This run uses the ASAP7 PDK with modified .lib files. The gates' delay, capacitance and power values were changed, so the results differ from those of the original ASAP7. The other PDK files (.lef, .gds, wire RC) are unchanged.

[config.mk]
export PLATFORM = asap7
export DESIGN_NAME = multicycle_control_unit
export DESIGN_NICKNAME = d
export VERILOG_FILES = /design/src/rtl/mc_ctrl_pkg.sv /design/src/rtl/alu_decoder.sv /design/src/rtl/multicycle_control_unit.sv
export SDC_FILE = /design/constraint.sdc
export NUM_CORES = 1
export LEC_CHECK = 0
export BUFFER_PORTS_ARGS = -buffer_cell BUFx2_ASAP7_75t_R
export CORE_MARGIN = 1
export CORE_UTILIZATION = 35
export CORNER = TC
export DETAILED_ROUTE_END_ITERATION = 10
export SYNTH_ARGS = -nofsm -noshare
export SYNTH_HDL_FRONTEND = slang
export SYNTH_SLANG_ARGS = --single-unit
export TC_NLDM_LIB_FILES = /design/modified/asap7sc7p5t_AO_RVT_TT_nldm_211120.lib /design/modified/asap7sc7p5t_INVBUF_RVT_TT_nldm_220122.lib /design/modified/asap7sc7p5t_OA_RVT_TT_nldm_211120.lib /design/modified/asap7sc7p5t_SIMPLE_RVT_TT_nldm_211120.lib /design/modified/asap7sc7p5t_SEQ_RVT_TT_nldm_220123.lib
[constraint.sdc]
# times in ps, capacitances in fF
create_clock -name clk -period 330 [get_ports clk]
set_clock_uncertainty 5 [all_clocks]
set_input_delay 66 -clock clk [delete_from_list [all_inputs] [get_ports clk]]
set_output_delay 66 -clock clk [all_outputs]
set_load 5 [all_outputs]
[src/rtl/mc_ctrl_pkg.sv]
// Shared types and constants for the multicycle MIPS control unit.
package mc_ctrl_pkg;

  typedef enum logic [3:0] {
    S_FETCH   = 4'd0,
    S_DECODE  = 4'd1,
    S_MEMADR  = 4'd2,
    S_MEMRD   = 4'd3,
    S_MEMWB   = 4'd4,
    S_MEMWR   = 4'd5,
    S_EXECUTE = 4'd6,
    S_ALUWB   = 4'd7,
    S_ADDIEX  = 4'd8,
    S_SLTIEX  = 4'd9,
    S_IMMWB   = 4'd10,
    S_BRANCH  = 4'd11
  } state_e;

  localparam logic [5:0] OP_RTYPE = 6'h00;
  localparam logic [5:0] OP_LW    = 6'h23;
  localparam logic [5:0] OP_SW    = 6'h2B;
  localparam logic [5:0] OP_ADDI  = 6'h08;
  localparam logic [5:0] OP_SLTI  = 6'h0A;
  localparam logic [5:0] OP_BEQ   = 6'h04;

  localparam logic [5:0] FN_ADD = 6'h20;
  localparam logic [5:0] FN_SUB = 6'h22;
  localparam logic [5:0] FN_AND = 6'h24;
  localparam logic [5:0] FN_OR  = 6'h25;
  localparam logic [5:0] FN_SLT = 6'h2A;
  localparam logic [5:0] FN_NOR = 6'h27;

  localparam logic [3:0] ALU_AND = 4'b0000;
  localparam logic [3:0] ALU_OR  = 4'b0001;
  localparam logic [3:0] ALU_ADD = 4'b0010;
  localparam logic [3:0] ALU_SUB = 4'b0110;
  localparam logic [3:0] ALU_SLT = 4'b0111;
  localparam logic [3:0] ALU_NOR = 4'b1100;

  typedef struct packed {
    logic       pc_write;
    logic       iord;
    logic       mem_write;
    logic       ir_write;
    logic       reg_dst;
    logic       mem_to_reg;
    logic       reg_write;
    logic       alu_src_a;
    logic [1:0] alu_src_b;
    logic [3:0] alu_control;
    logic       pc_src;
  } ctrl_t;

  // Every strobe low, ALU defaulting to ADD.
  function automatic ctrl_t ctrl_idle();
    ctrl_t c;
    c = '0;
    c.alu_control = ALU_ADD;
    return c;
  endfunction

endpackage

[src/rtl/alu_decoder.sv]
// Funct field to ALUControl decode; unknown Funct falls back to ADD and is flagged.
module alu_decoder
  import mc_ctrl_pkg::*;
(
  input  logic [5:0] funct_i,
  output logic [3:0] alu_control_o,
  output logic       illegal_funct_o
);

  always_comb begin
    alu_control_o   = ALU_ADD;
    illegal_funct_o = 1'b0;
    case (funct_i)
      FN_ADD:  alu_control_o = ALU_ADD;
      FN_SUB:  alu_control_o = ALU_SUB;
      FN_AND:  alu_control_o = ALU_AND;
      FN_OR:   alu_control_o = ALU_OR;
      FN_SLT:  alu_control_o = ALU_SLT;
      FN_NOR:  alu_control_o = ALU_NOR;
      default: illegal_funct_o = 1'b1;
    endcase
  end

endmodule

[src/rtl/multicycle_control_unit.sv]
// Multicycle MIPS control FSM: sequences the datapath, counts retired
// instructions and keeps a sticky illegal-instruction flag.
//   state    | meaning
//   FETCH    | read instr, PC <= PC+4
//   DECODE   | branch target into ALUOut, dispatch on OP
//   MEMADR   | base + offset
//   MEMRD    | data memory read
//   MEMWB    | load writeback to rt
//   MEMWR    | data memory write
//   EXECUTE  | R-type ALU op
//   ALUWB    | R-type writeback to rd
//   ADDIEX   | addi ALU op
//   SLTIEX   | slti ALU op
//   IMMWB    | immediate writeback to rt
//   BRANCH   | beq compare, PC <= ALUOut if Zero
module multicycle_control_unit
  import mc_ctrl_pkg::*;
#(
  parameter int CNT_WIDTH = 32
) (
  input  logic                 clk,
  input  logic                 reset,
  input  logic [5:0]           OP,
  input  logic [5:0]           Funct,
  input  logic                 Zero,
  output logic                 PCWrite,
  output logic                 IorD,
  output logic                 MemWrite,
  output logic                 IRWrite,
  output logic                 RegDst,
  output logic                 MemtoReg,
  output logic                 RegWrite,
  output logic                 ALUSrcA,
  output logic [1:0]           ALUSrcB,
  output logic [3:0]           ALUControl,
  output logic                 PCSrc,
  output logic                 illegal_o,
  output logic [CNT_WIDTH-1:0] instr_count_o,
  output logic [3:0]           state_o
);

  state_e               state_q, state_d;
  logic                 illegal_q, illegal_d;
  logic [CNT_WIDTH-1:0] count_q, count_d;

  ctrl_t      ctrl;
  logic       set_illegal;
  logic       retire;
  logic [3:0] funct_alu_ctrl;
  logic       illegal_funct;

  alu_decoder u_alu_decoder (
    .funct_i         (Funct),
    .alu_control_o   (funct_alu_ctrl),
    .illegal_funct_o (illegal_funct)
  );

  always_comb begin
    ctrl        = ctrl_idle();
    state_d     = S_FETCH;
    set_illegal = 1'b0;
    retire      = 1'b0;
    case (state_q)
      S_FETCH: begin
        ctrl.ir_write  = 1'b1;
        ctrl.alu_src_b = 2'b01;
        ctrl.pc_write  = 1'b1;
        state_d        = S_DECODE;
      end
      S_DECODE: begin
        ctrl.alu_src_b = 2'b11;
        case (OP)
          OP_LW, OP_SW: state_d = S_MEMADR;
          OP_RTYPE:     state_d = S_EXECUTE;
          OP_ADDI:      state_d = S_ADDIEX;
          OP_SLTI:      state_d = S_SLTIEX;
          OP_BEQ:       state_d = S_BRANCH;
          default: begin
            state_d     = S_FETCH;
            set_illegal = 1'b1;
          end
        endcase
      end
      S_MEMADR: begin
        ctrl.alu_src_a = 1'b1;
        ctrl.alu_src_b = 2'b10;
        state_d        = (OP == OP_LW) ? S_MEMRD : S_MEMWR;
      end
      S_MEMRD: begin
        ctrl.iord = 1'b1;
        state_d   = S_MEMWB;
      end
      S_MEMWB: begin
        ctrl.mem_to_reg = 1'b1;
        ctrl.reg_write  = 1'b1;
        retire          = 1'b1;
      end
      S_MEMWR: begin
        ctrl.iord      = 1'b1;
        ctrl.mem_write = 1'b1;
        retire         = 1'b1;
      end
      S_EXECUTE: begin
        ctrl.alu_src_a   = 1'b1;
        ctrl.alu_control = funct_alu_ctrl;
        set_illegal      = illegal_funct;
        state_d          = S_ALUWB;
      end
      S_ALUWB: begin
        ctrl.reg_dst   = 1'b1;
        ctrl.reg_write = 1'b1;
        retire         = 1'b1;
      end
      S_ADDIEX: begin
        ctrl.alu_src_a = 1'b1;
        ctrl.alu_src_b = 2'b10;
        state_d        = S_IMMWB;
      end
      S_SLTIEX: begin
        ctrl.alu_src_a   = 1'b1;
        ctrl.alu_src_b   = 2'b10;
        ctrl.alu_control = ALU_SLT;
        state_d          = S_IMMWB;
      end
      S_IMMWB: begin
        ctrl.reg_write = 1'b1;
        retire         = 1'b1;
      end
      S_BRANCH: begin
        ctrl.alu_src_a   = 1'b1;
        ctrl.alu_control = ALU_SUB;
        ctrl.pc_src      = 1'b1;
        ctrl.pc_write    = Zero;  // only Mealy output
        retire           = 1'b1;
      end
      default: state_d = S_FETCH;
    endcase

    illegal_d = illegal_q | set_illegal;
    count_d   = count_q + CNT_WIDTH'(retire);
  end

  always_ff @(posedge clk or negedge reset) begin
    if (!reset) begin
      state_q   <= S_FETCH;
      illegal_q <= 1'b0;
      count_q   <= '0;
    end else begin
      state_q   <= state_d;
      illegal_q <= illegal_d;
      count_q   <= count_d;
    end
  end

  // Write enables are gated by reset so none can fire while it is held.
  assign PCWrite       = ctrl.pc_write  & reset;
  assign MemWrite      = ctrl.mem_write & reset;
  assign IRWrite       = ctrl.ir_write  & reset;
  assign RegWrite      = ctrl.reg_write & reset;
  assign IorD          = ctrl.iord;
  assign RegDst        = ctrl.reg_dst;
  assign MemtoReg      = ctrl.mem_to_reg;
  assign ALUSrcA       = ctrl.alu_src_a;
  assign ALUSrcB       = ctrl.alu_src_b;
  assign ALUControl    = ctrl.alu_control;
  assign PCSrc         = ctrl.pc_src;
  assign illegal_o     = illegal_q;
  assign instr_count_o = count_q;
  assign state_o       = state_q;

endmodule

[asap7_excerpts/config.mk]
# From asap7/config.mk (excerpt)
# A value set with ?= is a default, which the design's own settings replace.
export DONT_USE_CELLS          = *x1p*_ASAP7* *xp*_ASAP7*
export DONT_USE_CELLS          += SDF* ICG*
export PLACE_DENSITY ?= 0.60
export MIN_ROUTING_LAYER       ?= M2
export MIN_CLK_ROUTING_LAYER   ?= M4
export MAX_ROUTING_LAYER       ?= M7
[asap7_excerpts/tech.lef]
# From asap7/lef/asap7_tech_1x_201209.lef (excerpt)
LAYER M1
  TYPE ROUTING ;
  DIRECTION VERTICAL ;
  PITCH 0.036 ;
  WIDTH 0.018 ;
END M1
LAYER M2
  TYPE ROUTING ;
  DIRECTION HORIZONTAL ;
  WIDTH 0.018 ;
  PITCH 0.045 0.036 ;
END M2
LAYER M3
  TYPE ROUTING ;
  DIRECTION VERTICAL ;
  PITCH 0.036 ;
  WIDTH 0.018 ;
END M3
LAYER M4
  TYPE ROUTING ;
  DIRECTION HORIZONTAL ;
  PITCH 0.048 ;
  WIDTH 0.024 ;
END M4
LAYER M5
  TYPE ROUTING ;
  DIRECTION VERTICAL ;
  PITCH 0.048 ;
  WIDTH 0.024 ;
END M5
LAYER M6
  TYPE ROUTING ;
  DIRECTION HORIZONTAL ;
  PITCH 0.064 ;
  WIDTH 0.032 ;
END M6
LAYER M7
  TYPE ROUTING ;
  DIRECTION VERTICAL ;
  PITCH 0.064 ;
  WIDTH 0.032 ;
  TYPE ROUTING ;
  DIRECTION VERTICAL ;
END M7
# From asap7/lef/asap7sc7p5t_28_R_1x_220121a.lef (excerpt)
SITE asap7sc7p5t
  CLASS CORE ;
  SIZE 0.054 BY 0.270 ;
END asap7sc7p5t
[asap7_excerpts/setRC.tcl]
# From asap7/setRC.tcl (excerpt)
# kohm/um and fF/um, for estimates until the routed wires are extracted.
set_layer_rc -layer M2 -resistance 4.62311E-02 -capacitance 1.84542E-01
set_layer_rc -layer M3 -resistance 3.63251E-02 -capacitance 1.53955E-01
set_layer_rc -layer M4 -resistance 2.03083E-02 -capacitance 1.89434E-01
set_layer_rc -layer M5 -resistance 1.93005E-02 -capacitance 1.71593E-01
set_layer_rc -layer M6 -resistance 1.18619E-02 -capacitance 1.76146E-01
set_layer_rc -layer M7 -resistance 1.25311E-02 -capacitance 1.47030E-01
set_wire_rc -signal -resistance 3.23151E-02 -capacitance 1.73323E-01
set_wire_rc -clock -resistance 5.13971E-02 -capacitance 1.44549E-01
[asap7_excerpts/modified/cells.lib]
/* modified .lib: these are not the original PDK's values */
/* Excerpt of the modified library that the flow read. It holds, for a selection of cell families,
   the type with the most total area after synthesis (run 1). It also covers part of the worst setup
   path after layout (run 1). Some of that path's arcs have their delay table, with only the index
   points near the path's slews and loads. Where several tables fit an arc's edges, the slowest sets
   its delay; tables that set no delay on this path are left out. The other tables are samples, cut
   to their first index points. Units and nominal conditions, the same in each file, are given once.
   Everything else is left out. */
/* /design/modified/asap7sc7p5t_AO_RVT_TT_nldm_211120.lib (modified) */
library (asap7sc7p5t_AO_RVT_TT_nldm_211120) {
  delay_model : table_lookup;
  capacitive_load_unit (1,ff);
  leakage_power_unit : "1pW";
  time_unit : "1ps";
  voltage_unit : "1V";
  nom_voltage : 0.7;
  lu_table_template (delay_template_7x7_x1) {
    variable_1 : input_net_transition;
    variable_2 : total_output_net_capacitance;
  }
  cell (AO21x1_ASAP7_75t_R) {
    area : 0.08748;
    leakage_power () {
      value : 106.773;
    }
    pin (Y) {
      direction : output;
      function : "(A1 * A2) + (B)";
      timing () {
        related_pin : "A1";
        timing_sense : positive_unate;
        timing_type : combinational;
        cell_rise (delay_template_7x7_x1) {
          index_1 ("5, 10");
          index_2 ("0.72, 1.44");
          values ( \
            "12.4531, 14.8973", \
            "13.2806, 15.7236" \
          );
        }
      }
    }
    pin (A1) {
      direction : input;
      capacitance : 0.550465;
      rise_capacitance : 0.550465;
      fall_capacitance : 0.542004;
    }
    pin (A2) {
      direction : input;
      capacitance : 0.56432;
      rise_capacitance : 0.56432;
      fall_capacitance : 0.563914;
    }
    pin (B) {
      direction : input;
      capacitance : 0.56503;
      rise_capacitance : 0.558865;
      fall_capacitance : 0.56503;
    }
  }
}
/* /design/modified/asap7sc7p5t_INVBUF_RVT_TT_nldm_220122.lib (modified) */
library (asap7sc7p5t_INVBUF_RVT_TT_nldm_211120) {
  lu_table_template (delay_template_7x7_x1) {
    variable_1 : input_net_transition;
    variable_2 : total_output_net_capacitance;
  }
  power_lut_template (power_template_7x7_x1) {
    variable_1 : input_transition_time;
    variable_2 : total_output_net_capacitance;
  }
  cell (BUFx2_ASAP7_75t_R) {
    area : 0.0729;
    leakage_power () {
      value : 162.347;
    }
    pin (Y) {
      direction : output;
      function : "A";
      timing () {
        related_pin : "A";
        timing_sense : positive_unate;
        timing_type : combinational;
        cell_rise (delay_template_7x7_x1) {
          index_1 ("5, 10");
          index_2 ("1.44, 2.88");
          values ( \
            "12.1688, 14.5512", \
            "13.4461, 15.7785" \
          );
        }
      }
    }
    pin (A) {
      direction : input;
      capacitance : 0.715934;
      rise_capacitance : 0.715934;
      fall_capacitance : 0.715868;
    }
  }
  cell (INVx1_ASAP7_75t_R) {
    area : 0.04374;
    leakage_power () {
      value : 45.5313;
    }
    pin (Y) {
      direction : output;
      function : "!A";
      timing () {
        related_pin : "A";
        timing_sense : negative_unate;
        timing_type : combinational;
        cell_rise (delay_template_7x7_x1) {
          index_1 ("5, 10");
          index_2 ("0.72, 1.44");
          values ( \
            "4.42058, 6.2984", \
            "5.56759, 7.43418" \
          );
        }
      }
      internal_power () {
        related_pin : "A";
        rise_power (power_template_7x7_x1) {
          index_1 ("5, 10");
          index_2 ("0.72, 1.44");
          values ( \
            "0.194522, 0.199611", \
            "0.185979, 0.190781" \
          );
        }
      }
    }
    pin (A) {
      direction : input;
      capacitance : 0.954689;
      rise_capacitance : 0.954689;
      fall_capacitance : 0.954256;
    }
  }
}
/* /design/modified/asap7sc7p5t_OA_RVT_TT_nldm_211120.lib (modified) */
library (asap7sc7p5t_OA_RVT_TT_nldm_211120) {
  lu_table_template (delay_template_7x7_x1) {
    variable_1 : input_net_transition;
    variable_2 : total_output_net_capacitance;
  }
  cell (OAI21x1_ASAP7_75t_R) {
    area : 0.11664;
    leakage_power () {
      value : 168.102;
    }
    pin (Y) {
      direction : output;
      function : "(!A1 * !A2) + (!B)";
      timing () {
        related_pin : "A1";
        timing_sense : negative_unate;
        timing_type : combinational;
        cell_rise (delay_template_7x7_x1) {
          index_1 ("5, 10, 20");
          index_2 ("0.72, 1.44");
          values ( \
            "6.92217, 8.83154", \
            "7.93856, 9.86709", \
            "10.0468, 12.0754" \
          );
        }
      }
    }
    pin (A1) {
      direction : input;
      capacitance : 1.19027;
      rise_capacitance : 1.19027;
      fall_capacitance : 1.17384;
    }
    pin (A2) {
      direction : input;
      capacitance : 1.01917;
      rise_capacitance : 1.01917;
      fall_capacitance : 1.01909;
    }
    pin (B) {
      direction : input;
      capacitance : 1.33824;
      rise_capacitance : 1.33595;
      fall_capacitance : 1.33824;
    }
  }
}
/* /design/modified/asap7sc7p5t_SIMPLE_RVT_TT_nldm_211120.lib (modified) */
library (asap7sc7p5t_SIMPLE_RVT_TT_nldm_211120) {
  lu_table_template (delay_template_7x7_x1) {
    variable_1 : input_net_transition;
    variable_2 : total_output_net_capacitance;
  }
  power_lut_template (power_template_7x7_x1) {
    variable_1 : input_transition_time;
    variable_2 : total_output_net_capacitance;
  }
  cell (AND2x2_ASAP7_75t_R) {
    area : 0.08748;
    leakage_power () {
      value : 224.679;
    }
    pin (Y) {
      direction : output;
      function : "(A * B)";
      timing () {
        related_pin : "A";
        timing_sense : positive_unate;
        timing_type : combinational;
        cell_rise (delay_template_7x7_x1) {
          index_1 ("5, 10, 20");
          index_2 ("1.44, 2.88, 5.76");
          values ( \
            "22.9573, 27.1906, 34.5455", \
            "24.3883, 28.6088, 35.9921", \
            "27.1157, 31.329, 38.6934" \
          );
        }
      }
    }
    pin (A) {
      direction : input;
      capacitance : 0.579991;
      rise_capacitance : 0.579991;
      fall_capacitance : 0.564124;
    }
    pin (B) {
      direction : input;
      capacitance : 0.631586;
      rise_capacitance : 0.63123;
      fall_capacitance : 0.631586;
    }
  }
  cell (NAND2x1_ASAP7_75t_R) {
    area : 0.08748;
    leakage_power () {
      value : 76.6378;
    }
    pin (Y) {
      direction : output;
      function : "(!A) + (!B)";
      timing () {
        related_pin : "A";
        timing_sense : negative_unate;
        timing_type : combinational;
        cell_rise (delay_template_7x7_x1) {
          index_1 ("5, 10");
          index_2 ("0.72, 1.44");
          values ( \
            "12.6601, 16.2764", \
            "14.7528, 18.4879" \
          );
        }
      }
    }
    pin (A) {
      direction : input;
      capacitance : 1.02979;
      rise_capacitance : 1.02979;
      fall_capacitance : 0.99213;
    }
    pin (B) {
      direction : input;
      capacitance : 1.02994;
      rise_capacitance : 1.0284;
      fall_capacitance : 1.02994;
    }
  }
  cell (NOR2x1_ASAP7_75t_R) {
    area : 0.08748;
    leakage_power () {
      value : 81.2422;
    }
    pin (Y) {
      direction : output;
      function : "(!A * !B)";
      timing () {
        related_pin : "A";
        timing_sense : negative_unate;
        timing_type : combinational;
        cell_rise (delay_template_7x7_x1) {
          index_1 ("5, 10, 20");
          index_2 ("0.72, 1.44, 2.88");
          values ( \
            "8.16661, 10.6354, 15.4988", \
            "9.48967, 11.9779, 16.8667", \
            "11.5903, 14.3591, 19.2741" \
          );
        }
      }
    }
    pin (A) {
      direction : input;
      capacitance : 1.31178;
      rise_capacitance : 1.2625;
      fall_capacitance : 1.31178;
    }
    pin (B) {
      direction : input;
      capacitance : 1.33251;
      rise_capacitance : 1.33251;
      fall_capacitance : 1.32927;
    }
  }
  cell (OR3x1_ASAP7_75t_R) {
    area : 0.08748;
    leakage_power () {
      value : 104.714;
    }
    pin (Y) {
      direction : output;
      function : "(A) + (B) + (C)";
      timing () {
        related_pin : "B";
        timing_sense : positive_unate;
        timing_type : combinational;
        cell_fall (delay_template_7x7_x1) {
          index_1 ("10, 20, 40");
          index_2 ("1.44, 2.88, 5.76");
          values ( \
            "31.1915, 36.9512, 46.9353", \
            "33.5166, 39.273, 49.2586", \
            "37.9049, 43.7085, 53.7267" \
          );
        }
      }
      timing () {
        related_pin : "C";
        timing_sense : positive_unate;
        timing_type : combinational;
        cell_fall (delay_template_7x7_x1) {
          index_1 ("10, 20, 40");
          index_2 ("2.88, 5.76");
          values ( \
            "37.4624, 47.417", \
            "39.4595, 49.4466", \
            "43.1109, 53.0699" \
          );
        }
      }
    }
    pin (A) {
      direction : input;
      capacitance : 0.733471;
      rise_capacitance : 0.733471;
      fall_capacitance : 0.730871;
    }
    pin (B) {
      direction : input;
      capacitance : 0.685797;
      rise_capacitance : 0.671761;
      fall_capacitance : 0.685797;
    }
    pin (C) {
      direction : input;
      capacitance : 0.686152;
      rise_capacitance : 0.670807;
      fall_capacitance : 0.686152;
    }
  }
  cell (OR4x2_ASAP7_75t_R) {
    area : 0.11664;
    pin (Y) {
      direction : output;
      function : "(A) + (B) + (C) + (D)";
      timing () {
        related_pin : "D";
        timing_sense : positive_unate;
        timing_type : combinational;
        cell_fall (delay_template_7x7_x1) {
          index_1 ("20, 40");
          index_2 ("1.44, 2.88, 5.76, 11.52");
          values ( \
            "46.8958, 51.4569, 58.6579, 70.2839", \
            "50.1574, 54.7303, 61.9074, 73.5681" \
          );
        }
      }
    }
    pin (A) {
      direction : input;
      capacitance : 0.736872;
      rise_capacitance : 0.736872;
      fall_capacitance : 0.735614;
    }
    pin (B) {
      direction : input;
      capacitance : 0.683955;
      rise_capacitance : 0.669424;
      fall_capacitance : 0.683955;
    }
    pin (C) {
      direction : input;
      capacitance : 0.679922;
      rise_capacitance : 0.665812;
      fall_capacitance : 0.679922;
    }
    pin (D) {
      direction : input;
      capacitance : 0.701515;
      rise_capacitance : 0.686259;
      fall_capacitance : 0.701515;
    }
  }
  cell (TIEHIx1_ASAP7_75t_R) {
    area : 0.04374;
    leakage_power () {
      value : 0.973285;
    }
    pin (H) {
      direction : output;
      function : "1";
    }
  }
  cell (XNOR2x2_ASAP7_75t_R) {
    area : 0.16038;
    leakage_power () {
      value : 245.998;
    }
    pin (Y) {
      direction : output;
      function : "(A * B) + (!A * !B)";
      timing () {
        related_pin : "B";
        timing_sense : negative_unate;
        timing_type : combinational;
        when : "!A";
        cell_rise (delay_template_7x7_x1) {
          index_1 ("10, 20, 40");
          index_2 ("1.44, 2.88");
          values ( \
            "24.9794, 27.735", \
            "27.4866, 30.263", \
            "31.642, 34.4158" \
          );
        }
      }
      internal_power () {
        related_pin : "B";
        when : "!A";
        rise_power (power_template_7x7_x1) {
          index_1 ("5, 10");
          index_2 ("1.44, 2.88, 5.76");
          values ( \
            "0.881444, 0.895552, 0.909416", \
            "0.874318, 0.887841, 0.901197" \
          );
        }
      }
    }
    pin (A) {
      direction : input;
      capacitance : 1.18664;
      rise_capacitance : 1.18144;
      fall_capacitance : 1.18664;
    }
    pin (B) {
      direction : input;
      capacitance : 1.14722;
      rise_capacitance : 1.14722;
      fall_capacitance : 1.01964;
    }
  }
}
/* /design/modified/asap7sc7p5t_SEQ_RVT_TT_nldm_220123.lib (modified) */
library (asap7sc7p5t_SEQ_RVT_TT_nldm_220123) {
  lu_table_template (delay_template_7x7) {
    variable_1 : input_net_transition;
    variable_2 : total_output_net_capacitance;
  }
  power_lut_template (passive_power_template_7x1) {
    variable_1 : input_transition_time;
  }
  cell (DFFASRHQNx1_ASAP7_75t_R) {
    area : 0.37908;
    leakage_power () {
      value : 340.495;
    }
    pin (QN) {
      direction : output;
      function : "IQN";
      timing () {
        related_pin : "CLK";
        timing_sense : non_unate;
        timing_type : rising_edge;
        cell_fall (delay_template_7x7) {
          index_1 ("20, 40, 80");
          index_2 ("0.72, 1.44, 2.88, 5.76");
          values ( \
            "37.3004, 41.091, 46.999, 55.7295", \
            "40.9781, 44.7732, 50.683, 59.4161", \
            "46.3074, 50.1151, 56.0266, 64.762" \
          );
        }
      }
    }
    pin (CLK) {
      direction : input;
      capacitance : 0.569366;
      rise_capacitance : 0.569366;
      fall_capacitance : 0.567148;
      internal_power () {
        when : "(!D * !RESETN * !SETN * !QN)";
        rise_power (passive_power_template_7x1) {
          index_1 ("5, 10");
          values ( \
            "0.307066, 0.303724" \
          );
        }
      }
    }
    pin (D) {
      direction : input;
      capacitance : 0.690865;
      rise_capacitance : 0.690865;
      fall_capacitance : 0.687269;
    }
    pin (RESETN) {
      direction : input;
      capacitance : 0.909942;
      rise_capacitance : 0.909942;
      fall_capacitance : 0.906909;
    }
    pin (SETN) {
      direction : input;
      capacitance : 1.32772;
      rise_capacitance : 1.32501;
      fall_capacitance : 1.32772;
    }
    ff (IQN,IQNN) {
      clear : "!SETN";
      clocked_on : "CLK";
      next_state : "!D";
      preset : "!RESETN";
    }
  }
}
# results with the modified .lib
## The excerpt's cells in the synthesized netlist (run 1)

Instances and area:

| cell | number | area of all instances (sq um) |
|---|---|---|
| DFFASRHQNx1 | 37 | 14.026 |
| XNOR2x2 | 23 | 3.689 |
| INVx1 | 53 | 2.318 |
| OR3x1 | 18 | 1.575 |
| AND2x2 | 13 | 1.137 |
| OAI21x1 | 7 | 0.816 |
| AO21x1 | 7 | 0.612 |
| OR4x2 | 5 | 0.583 |
| NOR2x1 | 6 | 0.525 |
| BUFx2 | 5 | 0.364 |
| NAND2x1 | 3 | 0.262 |
| TIEHIx1 | 1 | 0.044 |
| types not in the excerpt (19) | 59 | 6.357 |
| all cells | 237 | 32.309 |

## Cell delays on the worst setup path of the routed design (run 1)

Extracted parasitics: loads include the wires, and delays are computed at the effective capacitance, not at the whole load.

- Kind: reg2reg
- Launch clock arrival: 39.2 ps

Arcs:

| cell | pins | transitions | wire delay to the input (ps) | input slew (ps) | fanout | load capacitance (fF) | cell delay (ps) | output arrival (ps) |
|---|---|---|---|---|---|---|---|---|
| DFFASRHQNx1 | CLK->QN | rise->fall | 0.0 | 26.7 | 3 | 2.63 | 47.1 | 86.3 |
| OR4x1 | C->Y | fall->fall | 0.1 | 24.0 | 2 | 1.57 | 43.1 | 129.5 |
| OR3x1 | B->Y | fall->fall | 0.1 | 19.7 | 2 | 2.11 | 36.1 | 165.8 |
| OR3x1 | C->Y | fall->fall | 0.1 | 21.4 | 4 | 3.61 | 42.1 | 207.9 |
| OR4x2 | D->Y | fall->fall | 0.3 | 31.4 | 7 | 6.22 | 61.2 | 269.5 |
| OR4x2 | D->Y | fall->fall | 0.5 | 34.0 | 1 | 1.08 | 48.0 | 318.0 |
| XNOR2x2 | B->Y | fall->rise | 0.1 | 15.9 | 1 | 0.78 | 25.2 | 343.3 |

- Arrival time: 343.4 ps
- Required time: 353.0 ps
- Setup slack: 9.6 ps

# results with the modified .lib
==> impl_results.rst, run 1 <==
.. list-table::
   :header-rows: 1

   * - Metric
     - Value
   * - CP cell instances
     - OR4x1, OR3x1, OR3x1, OR4x2, OR4x2, XNOR2x2
   * - Kind of cell adding the most delay to the critical path
     - simple AND/OR/NAND/NOR gates
   * - Sequential fraction of the synthesis area
     - 43.41%
   * - DRC viols
     - 0
   * - Area of the core
     - 90.32 sq um
   * - Distinct cell type count after synthesis
     - 31
   * - Total vias in the final route
     - 2,505
   * - Data arrival time at the worst-slack endpoint
     - 343 ps
   * - Number of vias per cell after detailed routing
     - 5.922
   * - Post-synthesis sequential element count
     - 37
   * - Area Growth Syn to Fin
     - 31.18%
   * - Cts bufs inserted
     - 5
   * - Average cell area after synthesis
     - 0.1363 sq um
   * - # H-tree levels
     - 2
   * - Async set-or-reset flop fraction in the synthesized netlist
     - 100.0%
   * - WL M2
     - 250 um
   * - Number of nets still failing antenna checks after routing
     - 0
   * - Insertion delay of the later-clocked pin in the worst-skew pair
     - 40 ps
   * - Power per cell area
     - 10,990 nW/um^2
   * - Unrepaired setup endpoints after global routing
     - no
   * - Period utilization
     - 97.09%
   * - GRT Resource Usage Total
     - 6.100%
   * - Critical path launch point type
     - register
   * - M4 routed wirelength
     - 39 um
   * - Worst Hold Depth
     - 1
   * - Number of sinks handled by clock tree synthesis
     - 37
   * - Post-detailed-placement half-perimeter wirelength
     - 523.9 um
   * - Port Buf Inserts
     - 66
   * - First-pass GRT wire length
     - 1.092 mm
   * - Area leader, netlist
     - DFFASRHQNx1
   * - # IOs
     - 67
   * - Sequential group share of total power
     - 27.9%
   * - Die Y
     - 11.61 um
   * - Sum of negative setup slack
     - 0 ps
   * - Most common cell in the netlist
     - INVx1
   * - Row count
     - 35
   * - Reg2reg path depth
     - 6
   * - Switching share of power
     - 40.77%
   * - Fraction of power consumed by combinational cells
     - 50.0%
   * - Overall overflow remaining after global route
     - 0
   * - Count of nets after finishing
     - 367
   * - Maximum root-to-sink buffer count
     - 2
   * - Number of max-slew violations in the final report
     - 0
   * - Root Buffer Master
     - BUFx2
   * - Combined area of all synthesized cells
     - 32.31 sq um
   * - Tmin final
     - 320.4 ps
   * - Hold-fix buffers, CTS
     - 0
   * - Die X
     - 11.61 um
   * - Initial DRC Count
     - 99
   * - Result of the run
     - complete, no violations
   * - Ranking of synthesized cells by area
     - DFFASRHQNx1 43%, XNOR2x2 11%, INVx1 7.2%
   * - Clock tree from TritonCTS
     - built
   * - Transition time at the pin with the least slew margin
     - 94.01 ps
   * - Portion of synthesized cell area occupied by the leading cell type
     - 43.41%
   * - Cell Int Power
     - 275.8 uW
   * - Critical path buffers and inverters
     - 0
   * - Net switching power
     - 189.9 uW
   * - Vias in the first global route
     - 2,457
   * - Main synth FF type
     - DFFASRHQNx1
   * - First-pass detailed-route iteration total
     - 3
   * - Crit-path max FO
     - 7
   * - Peak supply drop
     - 2657 uV
   * - Clock share of power
     - 22.1%
   * - Maximum number of pins on one net before global-route repair
     - 38
   * - Worst relative slew slack
     - 70.62%
   * - Most numerous cell types in the synthesized netlist
     - 53 x INVx1, 37 x DFFASRHQNx1, 23 x XNOR2x2, 18 x OR3x1, 15 x OR4x1
   * - Total routed wirelength
     - 657 um
   * - Tot Pwr
     - 465.7 uW
   * - Die area
     - 134.7 sq um
   * - Critical-path top delay cell
     - OR4x2
   * - Maximum single-stage delay on the critical path
     - 61 ps
   * - Starting utilization of the core area
     - 35.77%
   * - Gate Count Post-Synth
     - 237
   * - Detail-routed net length per standard cell
     - 1.553 um
   * - Yosys synthesis warning count
     - 1
   * - Endpoints failing hold
     - 0
   * - Kind of path behind the tightest hold check
     - register to register
   * - Static leakage
     - 0.03930 uW
   * - Routability congestion estimate from global placement
     - 0.5595
   * - Maximum clock rate
     - 3121 MHz
   * - Data required time of the worst path
     - 353 ps
   * - Ant. Diodes
     - 0
   * - Critical Path End Type
     - register
   * - Max-cap check violation count
     - 0
   * - Layout cell share with drive strength beyond 1
     - 39.66%
   * - M3 routed wirelength
     - 328 um
   * - Path length in cells of the critical path
     - 6
   * - Final setup vio count
     - 0
   * - Setup Crit Path Kind
     - register to register
   * - Clock edge transition at the registers on the reported setup and hold paths
     - 28 ps
==> cell usage in the layout (no fill, tap or decap), drive strengths merged <==
cell / synthesis / layout
AO33: 1 / 1
AO21: 7 / 7
OR4: 20 / 20
AND3: 9 / 9
AOI21: 1 / 1
XNOR2: 24 / 24
OA21: 3 / 3
TIEHI: 1 / 37
BUF: 6 / 86
AO32: 5 / 5
AOI22: 1 / 1
AND5: 1 / 1
AND2: 13 / 13
NAND2: 3 / 3
AND4: 4 / 4
OA211: 2 / 2
INV: 54 / 54
OR5: 7 / 7
AO22: 3 / 3
NOR2: 6 / 6
OAI21: 7 / 7
OR2: 2 / 2
XOR2: 1 / 1
OR3: 19 / 19
DFFASRHQN: 37 / 37
==> flip-flops by register name, indices dropped and copies added, names as in the netlist <==
name,flops
illegal_o,1
instr_count_o,32
state_o,4
==> final cells by class <==
| class | instances | area (sq um) |
|---|---|---|
| Fill cell | 513 | 47.94 |
| Multi-Input combinational cell | 139 | 15.54 |
| Timing Repair Buffer | 78 | 5.861 |
| Clock buffer | 8 | 0.9185 |
| Tap cell | 70 | 2.041 |
| Sequential cell | 37 | 14.03 |
| Inverter | 54 | 2.377 |
| Tie cell | 37 | 1.618 |
==> cell families (layout without fill, tap and decap cells) <==
logic type / Yosys count / count (layout) / synth area share, %
flops: 37 / 37 / 43.41
buf+inv: 60 / 140 / 8.755
compound gates: 30 / 30 / 10.38
other cells: 1 / 37 / 0.1354
simple gates: 84 / 84 / 24.86
xor+xnor: 25 / 25 / 12.45
==> power by group through the flow <==
stage                     clock [uW]  combinational, uW  sequential, uW
after floorplan                    0                179             130
after global placement             0                225             137
after detailed placement           0                225             137
after CTS                        104                233             130
after global routing             109                241             131
final                            103                233             130
==> layer usage <==
layer  track usage [%]  part of all wire, %
M7                   0                    0
M6                   0                    0
M5               2.541                  5.8
M4               1.951                  5.9
M3               12.28                   50
M2               13.12                   38
==> stage by stage <==
stage	utilization [%]	hold WS, ps	std cells	setup WS, ps	cell area, sq um
after global placement	45.67	37.20	414	15.79	41.25
after floorplan	-	35.80	273	11.71	33.88
after CTS	46.78	36.18	423	1.943	42.25
after global routing	46.92	39.01	423	1.207	42.38
after detailed placement	45.67	36.89	414	14.08	41.25
final	46.92	36.92	423	9.602	42.38
==> worst paths after layout <==
kind                                        startpoint                           to  slack [ps]
hold reg to reg            instr_count_o[26]$_DFF_PN0_  instr_count_o[26]$_DFF_PN0_          37
setup / recovery           instr_count_o[15]$_DFF_PN0_  instr_count_o[31]$_DFF_PN0_          10
setup reg to reg           instr_count_o[15]$_DFF_PN0_  instr_count_o[31]$_DFF_PN0_          10
min in group asynchronous                        reset   instr_count_o[0]$_DFF_PN0_          55
hold / removal             instr_count_o[26]$_DFF_PN0_  instr_count_o[26]$_DFF_PN0_          37
max in group asynchronous                        reset   instr_count_o[8]$_DFF_PN0_         240
==> what timing repair did <==
item                       4_1_cts  5_1_grt
setup endpoints to repair        1        1
pin swaps                        0        1
setup buffers                    1        0
gates resized for setup          0        3
Power figures use the tool's default switching activity.
==> inputs of run 2 (changes only) <==
Settings changed: CORE_ASPECT_RATIO from default to 0.7.
# results with the modified .lib
==> impl_results.rst, run 2 (same netlist as run 1, synthesis figures left out) <==
.. list-table::
   :header-rows: 1

   * - Metric
     - Value
   * - Result of the run
     - complete, no violations
   * - Number of flip-flops in the largest register
     - 32 (unchanged)
   * - Worst slack on hold paths
     - 38.10 ps (+1.180 ps)
   * - Unrepaired setup endpoints after global routing
     - no
   * - Critical Path End Type
     - output pin
   * - Layout cell share with drive strength beyond 1
     - 39.83% (+0.17 points)
   * - Kind of path behind the tightest hold check
     - register to register
   * - Critical path launch point type
     - register
   * - Transition time at the pin with the least slew margin
     - 94.60 ps (+0.5981 ps)
   * - Number of max-slew violations in the final report
     - 0 (unchanged)
   * - Tmin final
     - 319.1 ps (-1.309 ps)
   * - Share of the core filled with cells
     - 46.91% (about the same)
   * - Sum of negative setup slack
     - 0 ps (unchanged)
   * - Maximum clock rate
     - 3134 MHz (+0.41%)
   * - # H-tree levels
     - 2 (unchanged)
   * - Data arrival time at the worst-slack endpoint
     - 248 ps (-95 ps)
   * - Number of nets still failing antenna checks after routing
     - 0 (unchanged)
   * - Post-detailed-placement half-perimeter wirelength
     - 535.4 um (+2.2%)
   * - Insertion delay of the later-clocked pin in the worst-skew pair
     - 41 ps (about the same)
   * - Routability congestion estimate from global placement
     - 0.5544 (-0.91%)
   * - Crit-path max FO
     - 6 (-1)
   * - Cell area after layout
     - 42.05 sq um (-0.79%)
   * - Clock tree from TritonCTS
     - built
   * - M4 routed wirelength
     - 51 um (+31%)
   * - Ant. Diodes
     - 0 (unchanged)
   * - Commonest non-fill, non-tap cell in the layout
     - BUFx2
   * - Detail-routed net length per standard cell
     - 1.670 um (+7.5%)
   * - WL M2
     - 290 um (+16%)
   * - Power per cell area
     - 10,970 nW/um^2 (-0.15%)
   * - Die area
     - 135.3 sq um (+0.46%)
   * - M3 routed wirelength
     - 305 um (-7.0%)
   * - Initial DRC Count
     - 60 (-39%)
   * - # IOs
     - 67 (unchanged)
   * - Most frequent cells in the layout
     - 67 x BUFx2, 53 x INVx1, 37 x DFFASRHQNx1, 37 x TIEHIx1, 23 x XNOR2x2
   * - Cts bufs inserted
     - 5 (unchanged)
   * - CP cell instances
     - INVx1, BUFx3, AND2x4, AND4x2, INVx1, OR4x1, BUFx2
   * - Die Y
     - 10.04 um (-14%)
   * - Period utilization
     - 96.69% (-0.40 points)
   * - Starting utilization of the core area
     - 36.04% (+0.27 points)
   * - GRT Resource Usage Total
     - 6.316% (+0.22 points)
   * - Maximum root-to-sink buffer count
     - 2 (unchanged)
   * - Most common cell on crit path
     - INVx1
   * - Total vias in the final route
     - 2,551 (+1.8%)
   * - Maximum number of pins on one net before global-route repair
     - 38 (unchanged)
   * - Row count
     - 29 (-17%)
   * - Data required time of the worst path
     - 259 ps (-94 ps)
   * - Number of vias per cell after detailed routing
     - 6.192 (+4.6%)
   * - DRC viols
     - 0 (unchanged)
   * - First-pass detailed-route iteration total
     - 3 (unchanged)
   * - Static leakage
     - 0.03944 uW (+0.37%)
   * - Worst relative slew slack
     - 70.44% (-0.19 points)
   * - Root Buffer Master
     - BUFx4
   * - Critical path buffers and inverters
     - 4 (+4)
   * - Critical-path top delay cell
     - AND4x2
   * - Kind of cell adding the most delay to the critical path
     - simple AND/OR/NAND/NOR gates
   * - Count of nets after finishing
     - 369 (+0.54%)
   * - Max-cap check violation count
     - 0 (unchanged)
   * - Filler cells
     - 486 (-5.3%)
   * - Area of the core
     - 89.64 sq um (-0.76%)
   * - Tot Pwr
     - 461.4 uW (-0.94%)
   * - Endpoints failing hold
     - 0 (unchanged)
   * - Hold-fix buffers, CTS
     - 0 (unchanged)
   * - Overall overflow remaining after global route
     - 0 (unchanged)
   * - Peak supply drop
     - 2674 uV (+0.66%)
   * - Cell area after placement
     - 40.98 sq um (-0.64%)
   * - Vias in the first global route
     - 2,409 (-2.0%)
   * - Area Growth Syn to Fin
     - 30.15%
   * - Total routed wirelength
     - 688 um (+4.7%)
   * - Maximum single-stage delay on the critical path
     - 47 ps (-14 ps)
   * - Setup Crit Path Kind
     - register to output pin
   * - Die X
     - 13.48 um (+16%)
   * - Port Buf Inserts
     - 66 (unchanged)
   * - Number of sinks handled by clock tree synthesis
     - 37 (unchanged)
   * - Final setup vio count
     - 0 (unchanged)
   * - Clock edge transition at the registers on the reported setup and hold paths
     - 17 ps (-11 ps)
   * - First-pass GRT wire length
     - 1.102 mm (+0.92%)
[run 2: path summary, 6_finish.rpt]
kind,start,endpoint,slack [ps],depth (start not counted)
hold reg to reg,instr_count_o[26]$_DFF_PN0_,instr_count_o[26]$_DFF_PN0_,38,1
min in group asynchronous,reset,instr_count_o[31]$_DFF_PN0_,56,2
max in group asynchronous,reset,instr_count_o[8]$_DFF_PN0_,242,2
setup / recovery,state_o[1]$_DFF_PN0_,ALUControl[1],11,7
setup reg to reg,instr_count_o[14]$_DFF_PN0_,instr_count_o[31]$_DFF_PN0_,16,6
hold / removal,instr_count_o[26]$_DFF_PN0_,instr_count_o[26]$_DFF_PN0_,38,1
[run 2: layout make-up]
class / count / area (sq um) / share of cell area (%)
Tap cell: 58 / 1.691 / 4.022
Tie cell: 37 / 1.618 / 3.849
Inverter: 54 / 2.377 / 5.652
Sequential cell: 37 / 14.03 / 33.36
Timing Repair Buffer: 80 / 6.036 / 14.36
Clock buffer: 7 / 0.7582 / 1.803
Multi-Input combinational cell: 139 / 15.54 / 36.96
[run 2: repair_timing]
item                                   CTS  global route
endpoints found under the hold margin    0             0
gates resized for setup                  1             2
setup endpoints to repair                1             1
pin swaps                                0             1
setup buffers                            1             1
[run 2: through the flow]
step / instances / setup slack [ps]
floorplan: 273 / 11.71
detailed placement: 403 / 19.15
global placement: 403 / 22.15
finish: 412 / 10.91
CTS: 411 / 1.200
global route: 412 / 1.795
[run 2: routing by layer]
metal	part of all wire, %	vias to the layer above	track usage [%]
M3	44	139	10.92
M1	-	992	-
M7	0	-	0
M4	7.4	55	2.523
M5	5.8	0	2.757
M2	42	1365	15.00
M6	0	0	0
[run 2: where the power goes]
| part | switching [uW] | total [uW] | leakage, uW | internal (uW) |
|---|---|---|---|---|
| sequential | 15.0 | 130 | 0.00641 | 115 |
| combinational | 126 | 239 | 0.0320 | 113 |
| clock | 48.5 | 92.2 | 0.00108 | 43.7 |
==> inputs of run 3 (changes only) <==
Settings changed: CELL_PAD_IN_SITES_DETAIL_PLACEMENT from default to 2, CELL_PAD_IN_SITES_GLOBAL_PLACEMENT from default to 2, CORE_UTILIZATION 35 to 34, PLACE_DENSITY_LB_ADDON from default to 0.1.
# results with the modified .lib
==> impl_results.rst, run 3 (same netlist as run 1, synthesis figures left out) <==
.. list-table::
   :header-rows: 1

   * - Metric
     - Value
   * - Die Y
     - 10.16 um (+1.2%)
   * - Count of nets after finishing
     - 368 (-0.27%)
   * - Data required time of the worst path
     - 259 ps (about the same)
   * - Area of the core
     - 90.91 sq um (+1.4%)
   * - # H-tree levels
     - 2 (unchanged)
   * - Result of the run
     - complete, no violations
   * - Critical-path top delay cell
     - AND4x2
   * - Critical Path End Type
     - output pin
   * - DRC viols
     - 0 (unchanged)
   * - Most common cell on crit path
     - INVx1
   * - First-pass GRT wire length
     - 1.254 mm (+14%)
   * - End point of the most critical hold path
     - instr_count_o[26]$_DFF_PN0_
   * - Most frequent cells in the layout
     - 67 x BUFx2, 53 x INVx1, 37 x DFFASRHQNx1, 37 x TIEHIx1, 23 x XNOR2x2
   * - Post-detailed-placement half-perimeter wirelength
     - 623.3 um (+16%)
   * - Kind of path behind the tightest hold check
     - register to register
   * - Number of sinks handled by clock tree synthesis
     - 37 (unchanged)
   * - Cell area after placement
     - 40.90 sq um (-0.21%)
   * - End of the worst register-to-register path
     - instr_count_o[28]$_DFF_PN0_
   * - Die area
     - 138.6 sq um (+2.4%)
   * - Cts bufs inserted
     - 5 (unchanged)
   * - Routability congestion estimate from global placement
     - 0.5266 (-5.0%)
   * - Number of flip-flops in the largest register
     - 32 (unchanged)
   * - Worst relative slew slack
     - 68.31% (-2.1 points)
   * - Top Metal Used
     - M5
   * - M4 routed wirelength
     - 51 um (unchanged)
   * - Layout Cells excl Fill
     - 412 (unchanged)
   * - Setup Crit Path Kind
     - register to output pin
   * - Data arrival time at the worst-slack endpoint
     - 249 ps (about the same)
   * - Port Buf Inserts
     - 66 (unchanged)
   * - Clock tree from TritonCTS
     - built
   * - Peak supply drop
     - 2246 uV (-16%)
   * - Ant. Diodes
     - 0 (unchanged)
   * - Starting utilization of the core area
     - 35.54% (-0.50 points)
   * - Maximum number of pins on one net before global-route repair
     - 38 (unchanged)
   * - Hold-fix buffers, CTS
     - 0 (unchanged)
   * - Tmin final
     - 319.8 ps (+0.7339 ps)
   * - Initial DRC Count
     - 44 (-27%)
   * - Unrepaired setup endpoints after global routing
     - no
   * - Sequential group share of total power
     - 27.3% (-1.0 points)
   * - GRT Resource Usage Total
     - 7.111% (+0.80 points)
   * - Max-cap check violation count
     - 0 (unchanged)
   * - Die X
     - 13.65 um (+1.2%)
   * - Clock edge transition at the registers on the reported setup and hold paths
     - 17 ps (about the same)
   * - Source of the worst register-to-register timing path
     - instr_count_o[14]$_DFF_PN0_
   * - Net switching power
     - 192.6 uW (+1.6%)
   * - Worst Hold Depth
     - 1 (unchanged)
   * - Final setup vio count
     - 0 (unchanged)
   * - Insertion delay of the later-clocked pin in the worst-skew pair
     - 41 ps (about the same)
   * - Cell area after layout
     - 42.19 sq um (+0.35%)
   * - Total routed wirelength
     - 774 um (+13%)
   * - Maximum clock rate
     - 3127 MHz (-0.23%)
   * - Overall overflow remaining after global route
     - 0 (unchanged)
   * - Root Buffer Master
     - BUFx4
   * - Layout cell share with drive strength beyond 1
     - 39.83% (unchanged)
   * - Critical path launch point type
     - register
   * - Transition time at the pin with the least slew margin
     - 101.4 ps (+6.805 ps)
   * - Static leakage
     - 0.03969 uW (+0.62%)
   * - First-pass detailed-route iteration total
     - 4 (+1)
   * - Power per cell area
     - 11,330 nW/um^2 (+3.3%)
   * - Row count
     - 29 (unchanged)
   * - # IOs
     - 67 (unchanged)
   * - Crit-path max FO
     - 7 (+1)
   * - Maximum root-to-sink buffer count
     - 2 (unchanged)
   * - Register-to-register setup slack
     - 13 ps (-3 ps)
   * - WL M2
     - 346 um (+19%)
   * - Switching share of power
     - 40.30% (-0.80 points)
   * - Endpoints failing hold
     - 0 (unchanged)
   * - Detail-routed net length per standard cell
     - 1.879 um (+13%)
   * - Clock share of power
     - 23.3% (+3.3 points)
   * - Min-delay src
     - instr_count_o[26]$_DFF_PN0_
   * - Area Growth Syn to Fin
     - 30.60%
   * - Number of vias per cell after detailed routing
     - 6.417 (+3.6%)
   * - M3 routed wirelength
     - 344 um (+13%)
   * - Sum of negative setup slack
     - 0 ps (unchanged)
   * - CP cell instances
     - INVx1, AND2x4, AND4x2, INVx1, OR4x1, BUFx2
   * - Commonest non-fill, non-tap cell in the layout
     - BUFx2
   * - Total vias in the final route
     - 2,644 (+3.6%)
   * - Maximum single-stage delay on the critical path
     - 50 ps (+3 ps)
   * - Number of nets still failing antenna checks after routing
     - 0 (unchanged)
   * - Vias in the first global route
     - 2,609 (+8.3%)
   * - Cell Int Power
     - 285.4 uW (+5.0%)
   * - Period utilization
     - 96.92% (+0.22 points)
   * - Reg2reg path depth
     - 6 (unchanged)
   * - Number of max-slew violations in the final report
     - 0 (unchanged)
   * - Fraction of power consumed by combinational cells
     - 49.4% (-2.4 points)
   * - Placed insts
     - 402 (-0.25%)
[run 3: changes by cell type in the layout (fill, tap and decap cells not counted)]
| cell | before | now |
|---|---|---|
| BUFx10 | 0 | 2 |
| BUFx3 | 14 | 13 |
| BUFx8 | 1 | 0 |
[run 3: timing repair]
item / in CTS / in global routing
pin swaps: 0 / 1
resized for setup: 0 / 3
setup buffers: 2 / 0
endpoints found under the setup margin: 2 / 1
[run 3: stage by stage]
step	power [uW]	util [%]	hold slack (ps)	setup WS, ps
2_1_floorplan	308.9	-	35.80	11.71
4_1_cts	479.2	46.27	38.19	1.053
3_5_place_dp	363.7	44.99	38.60	15.94
6_report	478.0	46.42	38.02	10.18
5_1_grt	493.1	46.42	39.79	2.876
3_3_place_gp	362.8	44.99	37.89	19.07
[run 3: worst max-delay path by stage]
| stage | start | end | slack (ps) | cells past startpoint |
|---|---|---|---|---|
| 2_1_floorplan | instr_count_o[11]$_DFF_PN0_ | instr_count_o[28]$_DFF_PN0_ | 12 | 6 |
| 3_3_place_gp | instr_count_o[14]$_DFF_PN0_ | instr_count_o[31]$_DFF_PN0_ | 19 | 6 |
| 3_5_place_dp | instr_count_o[14]$_DFF_PN0_ | instr_count_o[28]$_DFF_PN0_ | 16 | 6 |
| 4_1_cts | state_o[3]$_DFF_PN0_ | ALUControl[1] | 1 | 6 |
| 5_1_grt | state_o[1]$_DFF_PN0_ | ALUControl[1] | 3 | 6 |
| 6_report | state_o[1]$_DFF_PN0_ | ALUControl[1] | 10 | 6 |
[run 3: power groups by stage]
stage / clock network (uW) / logic, uW / registers (uW)
finish: 112 / 236 / 130
global route: 118 / 244 / 131
CTS: 113 / 235 / 130
detailed placement: 0 / 225 / 138
global placement: 0 / 224 / 138
floorplan: 0 / 179 / 130
[run 3: layer usage]
layer / GRT usage (%) / vias up
M3: 13.28 / 127
M7: 0 / -
M5: 1.913 / 0
M6: 0 / 0
M4: 2.461 / 52
M2: 17.14 / 1473
M1: - / 992
[run 3: layout make-up]
class / count / area [sq um]
Clock buffer: 8 / 0.9914
Fill cell: 619 / 48.71
Inverter: 54 / 2.377
Multi-Input combinational cell: 139 / 15.54
Sequential cell: 37 / 14.03
Tap cell: 58 / 1.691
Tie cell: 37 / 1.618
Timing Repair Buffer: 79 / 5.949
[run 3: critical path: cells and delay by family (launching register included)]
family / cells / cell delay (ps)
buffers and inverters: 3 / 49
and+or+nand+nor: 3 / 116
DFF: 1 / 42
